**src/rtl/md_sequencer.sv**
```systemverilog
// md_sequencer: sequences the shared multiply/divide units and the Hi/Lo
// register writes on behalf of the main control unit.
//
// Ports:
//   clk         system clock, rising edge
//   reset       synchronous active-low reset
//   start_mult  one-cycle mult request (accepted only in IDLE)
//   start_div   one-cycle div request (accepted only in IDLE; mult wins)
//   md_abort    flush the operation in flight, no Hi/Lo write
//   div_end     divide unit finished
//   div_zero    divide unit reports divisor == 0
//   mult_ctrl   mult unit start pulse
//   div_ctrl    div unit start pulse
//   MDSelect    Hi/Lo source select, 1 = mult result, 0 = div result
//   HiCtrl      Hi write enable
//   LoCtrl      Lo write enable
//   md_busy     operation in flight, control unit stalls
//   md_done     one-cycle pulse, Hi/Lo hold the new result
//   md_excpt    one-cycle pulse, divide by zero or timeout
//   md_timeout  qualifies md_excpt: 1 = timeout, 0 = divide by zero
module md_sequencer #(
  parameter int unsigned MULT_CYCLES = 33,
  parameter int unsigned DIV_TIMEOUT = 40
) (
  input  logic clk,
  input  logic reset,
  input  logic start_mult,
  input  logic start_div,
  input  logic md_abort,
  input  logic div_end,
  input  logic div_zero,
  output logic mult_ctrl,
  output logic div_ctrl,
  output logic MDSelect,
  output logic HiCtrl,
  output logic LoCtrl,
  output logic md_busy,
  output logic md_done,
  output logic md_excpt,
  output logic md_timeout
);

  typedef enum logic [2:0] {
    IDLE,
    M_START,
    M_RUN,
    D_START,
    D_RUN,
    WRITE,
    DONE,
    EXC
  } state_t;

  localparam logic [5:0] MULT_LAST = 6'(MULT_CYCLES - 1);
  localparam logic [5:0] DIV_LAST  = 6'(DIV_TIMEOUT - 1);

  state_t     state, next_state;
  logic [5:0] cnt, cnt_next;
  logic       sel_q, sel_next;
  logic       to_q, to_next;

  always_ff @(posedge clk) begin
    if (!reset) begin
      state <= IDLE;
      cnt   <= '0;
      sel_q <= 1'b0;
      to_q  <= 1'b0;
    end else begin
      state <= next_state;
      cnt   <= cnt_next;
      sel_q <= sel_next;
      to_q  <= to_next;
    end
  end

  always_comb begin
    next_state = state;
    cnt_next   = cnt;
    sel_next   = sel_q;
    to_next    = to_q;
    case (state)
      IDLE: begin
        to_next = 1'b0;
        // The select register is loaded on acceptance so that its new value
        // is already visible during the start-state cycle.
        if (start_mult) begin
          next_state = M_START;
          sel_next   = 1'b1;
        end else if (start_div) begin
          next_state = D_START;
          sel_next   = 1'b0;
        end
      end
      M_START: begin
        cnt_next   = '0;
        next_state = M_RUN;
      end
      M_RUN: begin
        cnt_next = cnt + 6'd1;
        if (cnt == MULT_LAST) next_state = WRITE;
      end
      D_START: begin
        cnt_next   = '0;
        next_state = D_RUN;
      end
      D_RUN: begin
        cnt_next = cnt + 6'd1;
        if (div_zero) begin
          next_state = EXC;
          to_next    = 1'b0;
        end else if (div_end) begin
          next_state = WRITE;
        end else if (cnt == DIV_LAST) begin
          next_state = EXC;
          to_next    = 1'b1;
        end
      end
      WRITE:   next_state = DONE;
      DONE:    next_state = IDLE;
      EXC:     next_state = IDLE;
      default: next_state = IDLE;
    endcase
    // Abort overrides every transition out of a busy state; a WRITE cycle
    // already in progress still completes since its enables are decoded
    // from the current state.
    if (state != IDLE && md_abort) next_state = IDLE;
  end

  always_comb begin
    mult_ctrl  = (state == M_START);
    div_ctrl   = (state == D_START);
    MDSelect   = sel_q;
    HiCtrl     = (state == WRITE);
    LoCtrl     = (state == WRITE);
    md_busy    = (state != IDLE);
    md_done    = (state == DONE);
    md_excpt   = (state == EXC);
    md_timeout = (state == EXC) && to_q;
  end

endmodule
```
**config.mk**
```make
export PLATFORM = asap7
export DESIGN_NAME = md_sequencer
export DESIGN_NICKNAME = d
export VERILOG_FILES = /design/src/rtl/md_sequencer.sv
export SDC_FILE = /design/constraint.sdc
export NUM_CORES = 1
export LEC_CHECK = 0
export BUFFER_PORTS_ARGS = -buffer_cell BUFx2_ASAP7_75t_R
export CORE_MARGIN = 1.2
export CORE_UTILIZATION = 51
export CORNER = TC
export CTS_BUF_LIST = BUFx16f_ASAP7_75t_R
export CTS_CLUSTER_SIZE = 8
export DETAILED_ROUTE_END_ITERATION = 8
export PLACE_DENSITY_LB_ADDON = 0.12
export SLEW_MARGIN = 20
export SYNTH_ARGS = -nofsm -noshare
export SYNTH_HDL_FRONTEND = slang
export SYNTH_SLANG_ARGS = --single-unit
```
**constraint.sdc**
```tcl
# times in ps, capacitances in fF
create_clock -name clk -period 305 [get_ports clk]
set_input_delay 30.5 -clock clk [delete_from_list [all_inputs] [get_ports clk]]
set_output_delay 30.5 -clock clk [all_outputs]
set_load 10 [all_outputs]
```
## Word level (Yosys, flattened, before mapping)

Cells that the tools add are included.

- Add/sub/neg operators: 1
- Eq/ne operators: 14
- Muxes and demuxes: 14
- Bitwise gates (word level): 1
- Reduce and logical (&&, ||, !) cells: 14

Operators by type and width:

| operator | count |
|---|---|
| 3-bit one-hot mux with 7 select lines | 1 |
| 3-bit two-way mux | 6 |
| 3-bit == test, second input constant | 4 |
| 6-bit == test, second input constant | 2 |
| 6-bit one-hot mux with 2 select lines | 1 |
| 3-bit != test, second input constant | 3 |
| 2-bit OR reduction | 4 |
| 6-bit by 1-bit adder with 6-bit output, second input constant | 1 |
| 3-bit by 2-bit == test with 1-bit output, second input constant | 2 |
| 3-bit AND reduction | 2 |
| 2-bit nonzero test | 3 |
| 1-bit two-way mux | 5 |
| 4-bit != test, second input constant | 1 |
| 3-bit by 1-bit == test with 1-bit output, second input constant | 1 |
| 3-bit logical NOT | 1 |
| 3-bit nonzero test | 1 |
| 1-bit logical AND | 2 |
| 2-bit != test, second input constant | 1 |
| 1-bit one-hot mux with 2 select lines | 1 |
| 2-bit AND reduction | 1 |
| 1-bit NOT | 1 |

- Register bits after elaboration: 11
- Output and inout bits: 9

## Depth between registers and ports, before layout

Gate-level depths: netlist of the first run.

- Depth in word-level cells: 5
- Gate-level depth with buffers: 7
- Mapped depth without buffers: 5

## Worst setup path after synthesis of the first run

No wires, ideal clock.

- Path kind: reg2out
- Start point: reg state[1]
- End point: out LoCtrl
- Data arrival time: 223.3 ps
- Path slack: 51.2 ps
- Cell stages (with the launch flop): 4
- Buffers on the path: 2
- Cell sequence: DFFHQNx1 -> BUFx4f -> AND3x1 -> BUFx2

- Longest elaborated chain between the ends: 1

RTL lines:

| item | RTL line | text |
|---|---|---|
| start: declaration | 57 | `state_t state, next_state;` |
| start signal: assignment | 69 | `state <= next_state;` |
| 3-bit == test | -- |  |
| end: declaration | 36 | `output logic LoCtrl,` |

No other way between the ends.

## Final worst setup path of the first run

- Start point: reg state[1]
- End point: out md_timeout

- Longest elaborated chain between the ends: 2

RTL lines:

| item | RTL line | text |
|---|---|---|
| 3-bit == test | 138 | `md_timeout = (state == EXC) && to_q;` |
| 1-bit logical AND | 138 |  |
| end: declaration | 40 | `output logic md_timeout` |

No other way between the ends.

==> key figures, run 1 <==
Flow run
  – Max-cap violations: 0

Setup path
  – Flop-to-flop setup slack: 45 ps
  – Crit Path Category: register to output port
  – Crit path capture type: output port
  – Crit Path Max Fanout: 13
  – FF-to-FF End: cnt[5]
  – Slowest cell on crit path: DFFHQNx1
  – Crit-path leading delay family: buffers and inverters
  – Max incr delay on CP: 59 ps
  – Startpoint types: register
  – Critical Path AT: ~230 ps
  – Number of cells on the critical path: 5
  – WP buf/inv: 3
  – Cell Chain, Critical Path: BUFx3, OR3x1, OR2x2, INVx1, BUFx2
  – Critical R2R Launch: state[0]
  – Req. time, crit path: ~270 ps
  – Worst R2R Path Depth: 5

Detailed routing
  – M3 WL: approximately 90 microns
  – WL/cell: 1.42 microns
  – Routed length on M2: 82 microns
  – Drt initial violations: 16
  – Routed Antenna Nets: 0
  – TritonRoute pass-1 iters: 3
  – Final WL: 199 microns
  – Via-to-Cell Ratio: 5.94
  – M4 wire len: 18 microns
  – Residual DRC: 0
  – Max Used Layer: M5
  – Via Count: 831

Status
  – Outcome: complete, no violations

STA
  – Hold Fails Final Rpt: 0
  – Skew final: 0.989 ps
  – RSZ-0062 raised after global routing: no
  – Min Tclk post-route: 265 ps
  – Final cycle utilization of the critical path: 0.870
  – Fmax: 3770 MHz
  – Actual slew at the worst max-slew pin: approximately 85 ps
  – Final setup violation count: 0
  – Setup TNS: 0 ps
  – Pins over their slew limit: 0
  – Rel. slew slack: 0.735

Global route
  – Pin count of the biggest net entering global routing: 14
  – Gr ovfl total: 0
  – First-pass GRT wire length: 340 microns
  – Vias in the first global route: 761
  – Overall routing resource usage: 0.0527

Synthesis
  – Post-synth top area share: 0.287
  – Seq cells post-synth: 11
  – Post-synth top area cell: DFFHQNx1
  – Unique masters post-synth: 31
  – Sequential share of the synthesized area: 0.287
  – Synth area leaders: DFFHQNx1 (29%), AND3x1 (7.8%), INVx1 (5.5%)
  – Syn. warnings: 1
  – Syn Area/Cell: 0.120 sq um
  – Post-Syn Instances: just over 90
  – Post-Syn Nets: 100
  – Cell area after synthesis: 11.2 sq um

Floorplanning
  – Die area: around 50 sq um
  – Initial core utilization: 0.563
  – Die width: ~7.1 microns
  – Die height: 7.08 microns
  – I/O pin total: 16
  – # rows: 16
  – Core Area: 19.8 sq um

Final layout
  – Area growth from synthesis to layout: 23.1%
  – Diode count: 0
  – Design area: about 14 sq um
  – NumNets Final: 116
  – Final Non-Filler Cells: 140
  – Most frequent cells in the layout: INVx1 (15), BUFx2 (15), DFFHQNx1 (11)
  – Share of layout cells above drive strength 1: 0.417
  – Filler cells: 109

Placed design
  – Post-DP HPWL: 157 microns
  – GPL Wtd Cong: 0.482
  – Cell area after placement: 12.7 sq um
  – Placed cell count: 136
  – Port bufs: 15

Clock tree
  – Clock Latency Late Sink: between 30 and 40 ps
  – Clock sinks: 11
  – CTS Root Cell: BUFx16f
  – CTS buffer count: 3
  – CTS clk-pin slew, worst paths: 8 ps
  – Number of buffers inserted by hold repair at cts: 0
  – Post-CTS Resized: 0
  – # Post-CTS Setup Buffers: 0
  – Clk buf depth: 2
  – CTS tree: built
  – H-tree Lvls: 1

Power and ir drop
  – Total power: between 200 and 250 uW
  – Power per cell area: 17200 nW/um^2
  – Leakage power: 0.0125 uW
  – Peak supply drop: 10900 uV

Worst hold path
  – WHS Path Cells: 2
  – Min-delay src: reset
  – Hold EP: MDSelect
  – Worst Hold Class: primary input to register
==> cell usage after synthesis <==
| cell type | count |
|---|---|
| AND2x2 | 4 |
| AND3x1 | 10 |
| AND4x1 | 2 |
| AND4x2 | 2 |
| AND5x1 | 1 |
| AO21x1 | 6 |
| AO22x1 | 1 |
| AO31x2 | 2 |
| AO32x1 | 1 |
| AOI211x1 | 2 |
| BUFx2 | 3 |
| BUFx4f | 1 |
| BUFx6f | 2 |
| DFFHQNx1 | 11 |
| INVx1 | 14 |
| INVx3 | 1 |
| MAJx2 | 1 |
| NAND2x1 | 5 |
| NAND2x2 | 1 |
| NOR2x1 | 2 |
| NOR3x1 | 1 |
| OA211x2 | 1 |
| OA21x2 | 6 |
| OA222x2 | 1 |
| OR2x2 | 3 |
| OR3x1 | 4 |
| OR4x1 | 1 |
| OR4x2 | 1 |
| XNOR2x1 | 1 |
| XNOR2x2 | 1 |
| XOR2x2 | 1 |
==> area by class of cell <==
type / instances / area (sq um) / share of cell area
sequential: 11 / 3.21 / 0.233
inverter: 15 / 0.685 / 0.0498
clock inverter: 1 / 0.0437 / 0.00318
timing repair buffer: 17 / 1.27 / 0.0923
multi-input combinational: 61 / 6.65 / 0.484
clock buffer: 3 / 0.962 / 0.0700
tap: 32 / 0.933 / 0.0679
==> metrics by stage <==
stage                     setup slack [ps]  utilization  hold slack [ps]
after floorplan                       51.2            -             51.2
after global placement                49.4        0.643             58.0
after detailed placement              45.9        0.643             58.0
after CTS                             38.2        0.693             28.7
after global routing                  30.1        0.693             30.5
final                                 39.7        0.693             29.9
==> power breakdown <==
group | switching [uW] | total, uW | internal, uW
combinational | 50.9 | 88.1 | 37.3
clock | 20.2 | 88.6 | 68.4
sequential | 7.65 | 59.5 | 51.8
==> worst max-delay path by stage <==
stage / end / startpoint
after global routing: md_timeout / state[1]
after floorplan: LoCtrl / state[1]
after detailed placement: cnt[5] / state[0]
after CTS: md_timeout / state[1]
after global placement: state[1] / state[0]
final: md_timeout / state[1]
==> logic make-up (layout without fill, tap and decap cells) <==
| kind of cell | Yosys count | count (layout) | synth area share |
|---|---|---|---|
| simple gates | 37 | 37 | 0.316 |
| buf+inv | 21 | 36 | 0.117 |
| compound gates | 20 | 20 | 0.223 |
| flops | 11 | 11 | 0.287 |
| xor+xnor | 3 | 3 | 0.0444 |
| fa+ha+maj | 1 | 1 | 0.0117 |
==> state kept, by name, summed over array words and instances (netlist names) <==
register,count
MDSelect,1
cnt,6
state,3
to_q,1
==> layer usage <==
| layer | up-vias | GRT usage |
|---|---|---|
| M4 | 9 | 0.0292 |
| M2 | 436 | 0.117 |
| M7 | - | 0 |
| M3 | 38 | 0.0989 |
| M1 | 348 | - |
| M6 | 0 | 0 |
| M5 | 0 | 0.0128 |
Note: power is estimated with default switching activity, not from simulation.
==> run 2, diff against run 1 <==
- CORE_MARGIN: 1.2 -> 2
==> key figures, run 2 (same netlist as run 1, synthesis figures left out) <==
Global route
  – Overall routing resource usage: 0.0346
  – Gr ovfl total: 0
  – Pin count of the biggest net entering global routing: 14
  – Routing usage on M4: 0.0133
  – M2 usage: 0.0792
  – First-pass GRT wire length: 352 microns
  – Vias in the first global route: between 700 and 800
  – GRT Max-Usage Layer: M2
  – M3 capacity usage during global routing: 0.0635

Setup path
  – Flop-to-flop setup slack: 46 ps
  – Crit path from: state[1]
  – Critical R2R Launch: state[0]
  – Number of cells on the critical path: 5
  – Critical Path AT: roughly 240 ps
  – Cell Chain, Critical Path: BUFx3, OR3x1, OR2x2, INVx1, BUFx2
  – Crit path capture type: output port
  – WP buf/inv: 3
  – Crit Path Category: register to output port
  – Slowest cell on crit path: DFFHQNx1
  – Worst Setup EP: md_timeout
  – Req. time, crit path: around 270 ps
  – Max incr delay on CP: 60 ps
  – Startpoint types: register
  – Crit-path leading delay family: buffers and inverters
  – Crit Path Max Fanout: 13
  – Worst R2R Path Depth: 5
  – FF-to-FF End: cnt[5]

Clock tree
  – Clk buf depth: 2
  – # Post-CTS Setup Buffers: 0
  – CTS tree: built
  – CTS buffer count: 3
  – H-tree Lvls: 1
  – CTS clk-pin slew, worst paths: 9 ps
  – Number of buffers inserted by hold repair at cts: 0
  – Clock Latency Late Sink: 35 ps
  – CTS Root Cell: BUFx16f
  – Clock sinks: 11
  – Post-CTS Resized: 0

Floorplanning
  – Core Area: just under 20 sq um
  – Die height: just under 9 microns
  – Die width: 8.68 microns
  – Die area: 75.3 sq um
  – I/O pin total: 16
  – # rows: 16
  – Initial core utilization: 0.563

Final layout
  – Filler cells: 111
  – Diode count: 0
  – NumNets Final: 116
  – Commonest non-fill, non-tap cell in the layout: BUFx2
  – Area growth from synthesis to layout: 23.2%
  – Max reg flops: 6
  – Design area: 13.8 sq um
  – Fin util: 0.694
  – Most frequent cells in the layout: BUFx2 (15), INVx1 (14), DFFHQNx1 (11)
  – Biggest regs: cnt (6), state (3)
  – Reg area: 3.21 sq um
  – Multi-input gate area: approximately 6.6 sq um
  – Share of layout cells above drive strength 1: 0.426
  – Biggest register: cnt

STA
  – Fmax: 3730 MHz
  – Hold Fails Final Rpt: 0
  – Rel. slew slack: 0.739
  – Actual slew at the worst max-slew pin: 83.7 ps
  – Setup TNS: 0 ps
  – Final setup violation count: 0
  – Pins over their slew limit: 0
  – Hold slack: 28.1 ps
  – Final cycle utilization of the critical path: 0.879
  – Min Tclk post-route: 268 ps
  – Skew final: 1.10 ps
  – RSZ-0062 raised after global routing: no

Worst hold path
  – Min-delay src: reset
  – Worst Hold Class: primary input to register

Detailed routing
  – Final WL: ~210 microns
  – Via-to-Cell Ratio: around 6.2
  – Routed Antenna Nets: 0
  – Residual DRC: 0
  – Via Count: 872
  – WL/cell: 1.51 microns
  – TritonRoute pass-1 iters: 2
  – Drt initial violations: 27

Placed design
  – GPL Wtd Cong: 0.495
  – Cell area after placement: roughly 13 sq um
  – Post-DP HPWL: around 170 microns
  – Port bufs: 15

Flow run
  – Max-cap violations: 0

Power and ir drop
  – Peak supply drop: 7340 uV
  – Leakage power: 0.0125 uW
  – Total power: 238 uW
  – Power per cell area: 17300 nW/um^2

Status
  – Outcome: complete, no violations
-- run 2: worst min-delay path by stage --
stage / cells after the start / to / slack, ps
detailed placement: 1 / to_q / 58
CTS: 2 / state[1] / 28
global placement: 1 / to_q / 58
floorplan: 2 / state[1] / 51
finish: 2 / state[1] / 28
global route: 2 / state[1] / 30
-- run 2: worst reg2reg max path: stages (launching register included) --
cell	delay, ps
DFFHQNx1	80
NAND2x2	37
XNOR2x2	47
OR4x1	47
XNOR2x1	15
AND2x2	22
-- run 2: layer usage --
layer,vias up,wire (microns),part of all wire
M5,2,8,0.038
M6,0,0,0
M2,462,86,0.41
M3,49,96,0.45
M4,11,20,0.094
M7,-,0,0
M1,348,-,-
-- run 2: report_power, final --
group	switching, uW	total, uW	leakage (uW)	internal, uW
Sequential	7.58	59.3	0.00243	51.8
Combinational	51.1	88.4	0.00852	37.3
Clock	21.5	90.2	0.00159	68.7
Total	80.2	238	0.0125	158
-- run 2: final cells by class --
| type | instances | share of cell area |
|---|---|---|
| repair buffers | 17 | 0.0922 |
| well taps | 32 | 0.0678 |
| clock inverters | 1 | 0.00424 |
| clock buffers | 3 | 0.0699 |
| multi-input cells | 61 | 0.483 |
| inverters | 15 | 0.0498 |
| flip-flops and latches | 11 | 0.233 |
-- run 2: metrics by stage --
stage	setup slack, ps	std cells
floorplan	51.2	93
global placement	49.8	136
detailed placement	46.9	136
CTS	36.2	140
global route	30.8	140
finish	36.9	140
==> run 3, diff against run 2 <==
- REMOVE_ABC_BUFFERS: not set -> 1
==> key figures, run 3 (same netlist as run 1, synthesis figures left out) <==
Placed design
  – GPL Wtd Cong: 0.483
  – Port bufs: 15
  – Post-DP HPWL: 168 microns

Global route
  – Overall routing resource usage: 0.0372
  – First-pass GRT wire length: 360 microns
  – Gr ovfl total: 0
  – Vias in the first global route: just under 800
  – Pin count of the biggest net entering global routing: 14

Clock tree
  – Clk buf depth: 2
  – CTS Root Cell: BUFx16f
  – H-tree Lvls: 1
  – CTS buffer count: 3
  – CTS clk-pin slew, worst paths: 8 ps
  – Clock sinks: 11
  – Clock Latency Late Sink: 35 ps
  – CTS tree: built
  – Post-CTS Resized: 0
  – Number of buffers inserted by hold repair at cts: 0
  – # Post-CTS Setup Buffers: 0

Final layout
  – Most frequent cells in the layout: INVx1 (15), BUFx2 (15), DFFHQNx1 (11)
  – Fin util: 0.696
  – Biggest register: cnt
  – Filler cells: 106
  – Area growth from synthesis to layout: 23.6%
  – NumNets Final: 116
  – Diode count: 0
  – Max reg flops: 6
  – Biggest regs: cnt (6), state (3)
  – Share of layout cells above drive strength 1: 0.417

Setup path
  – Slowest cell on crit path: DFFHQNx1
  – Max incr delay on CP: 83 ps
  – Crit Path Max Fanout: 8
  – Critical Path AT: ~260 ps
  – Cell Chain, Critical Path: BUFx6f, OR3x1, OR2x2, INVx1, BUFx2
  – Crit Path Category: register to output port
  – Crit path capture type: output port
  – Critical R2R Launch: state[0]
  – Req. time, crit path: around 270 ps
  – Startpoint types: register
  – Crit path from: state[2]

Detailed routing
  – Via-to-Cell Ratio: 6.10
  – Routed length on M2: roughly 86 microns
  – Drt initial violations: 38
  – Via Count: 854
  – TritonRoute pass-1 iters: 3
  – M3 WL: 101 microns
  – Routed Antenna Nets: 0
  – WL/cell: around 1.6 microns
  – Residual DRC: 0
  – Final WL: 223 microns
  – M4 wire len: 19 microns
  – Max Used Layer: M5

STA
  – Min Tclk post-route: ~290 ps
  – Final cycle utilization of the critical path: 0.947
  – Rel. slew slack: 0.721
  – Skew final: 0.967 ps
  – Fmax: 3460 MHz
  – Hold Fails Final Rpt: 0
  – Setup TNS: 0 ps
  – Final setup violation count: 0
  – RSZ-0062 raised after global routing: no
  – Pins over their slew limit: 0
  – Actual slew at the worst max-slew pin: 89.3 ps

Power and ir drop
  – Clk pwr share: 0.376
  – Peak supply drop: 6960 uV
  – Internal power: 158 uW
  – Switching part of the total: 0.338
  – Gate power share: 0.374
  – Power per cell area: 17300 nW/um^2
  – Leakage power: 0.0127 uW
  – Seq pwr share: 0.250
  – NetSw: 80.6 uW

Flow run
  – Max-cap violations: 0

Floorplanning
  – Initial core utilization: 0.563
  – I/O pin total: 16
  – Die width: 8.68 microns
  – Die area: 75.3 sq um
  – # rows: 16
  – Die height: 8.68 microns
  – Core Area: roughly 20 sq um

Status
  – Outcome: complete, no violations

Worst hold path
  – Min-delay src: reset
  – Worst Hold Class: primary input to register
[run 3: cell types whose count changed in the layout (fill, tap and decap cells not counted)]
cell | previous run | this run
BUFx3 | 2 | 1
BUFx6f | 0 | 1
INVx1 | 14 | 15
INVx2 | 1 | 0
[run 3: metrics by stage]
stage / total power, uW / hold slack [ps] / cell area [sq um] / std cells / worst slack [ps]
3_5_place_dp: 149 / 58.3 / 12.8 / 136 / 45.7
3_3_place_gp: 149 / 58.6 / 12.8 / 136 / 49.5
5_1_grt: 244 / 29.5 / 13.8 / 140 / 11.3
6_report: 238 / 29.7 / 13.8 / 140 / 16.2
4_1_cts: 239 / 29.0 / 13.8 / 140 / 16.6
2_1_floorplan: 133 / 33.6 / 10.5 / 87 / 18.3
[run 3: worst paths after layout]
| path | endpoint | slack (ps) | cells past startpoint |
|---|---|---|---|
| max | md_timeout | 16 | 5 |
| min | state[1] | 30 | 2 |
| max reg2reg | cnt[5] | 47 | 5 |
| min reg2reg | to_q | 58 | 1 |
[run 3: worst max-delay path, delay by kind of cell, from the launching register on]
kind / cells / cell delay, ps
buffers and inverters: 3 / 81
DFF: 1 / 83
and+or+nand+nor: 2 / 57
[run 3: power groups by stage]
stage | logic (uW) | clock network [uW] | registers, uW
2_1_floorplan | 70.3 | 0 | 63.1
3_3_place_gp | 88.3 | 0 | 60.4
3_5_place_dp | 88.5 | 0 | 60.4
4_1_cts | 89.3 | 89.6 | 59.6
5_1_grt | 92.3 | 91.6 | 60.2
6_report | 89.1 | 89.6 | 59.7
[run 3: per-layer routing]
| metal | track usage | vias up |
|---|---|---|
| M7 | 0 | - |
| M3 | 0.0671 | 48 |
| M2 | 0.0769 | 443 |
| M1 | - | 348 |
| M6 | 0 | 0 |
| M4 | 0.0181 | 15 |
| M5 | 0.0210 | 0 |
[run 3: layout make-up]
cell class | count | area, sq um | area share
clock buffer | 3 | 0.962 | 0.0697
clock inverter | 1 | 0.0437 | 0.00317
inverter | 15 | 0.685 | 0.0496
multi-input combinational | 61 | 6.65 | 0.482
sequential | 11 | 3.21 | 0.232
tap | 32 | 0.933 | 0.0676
timing repair buffer | 17 | 1.33 | 0.0961
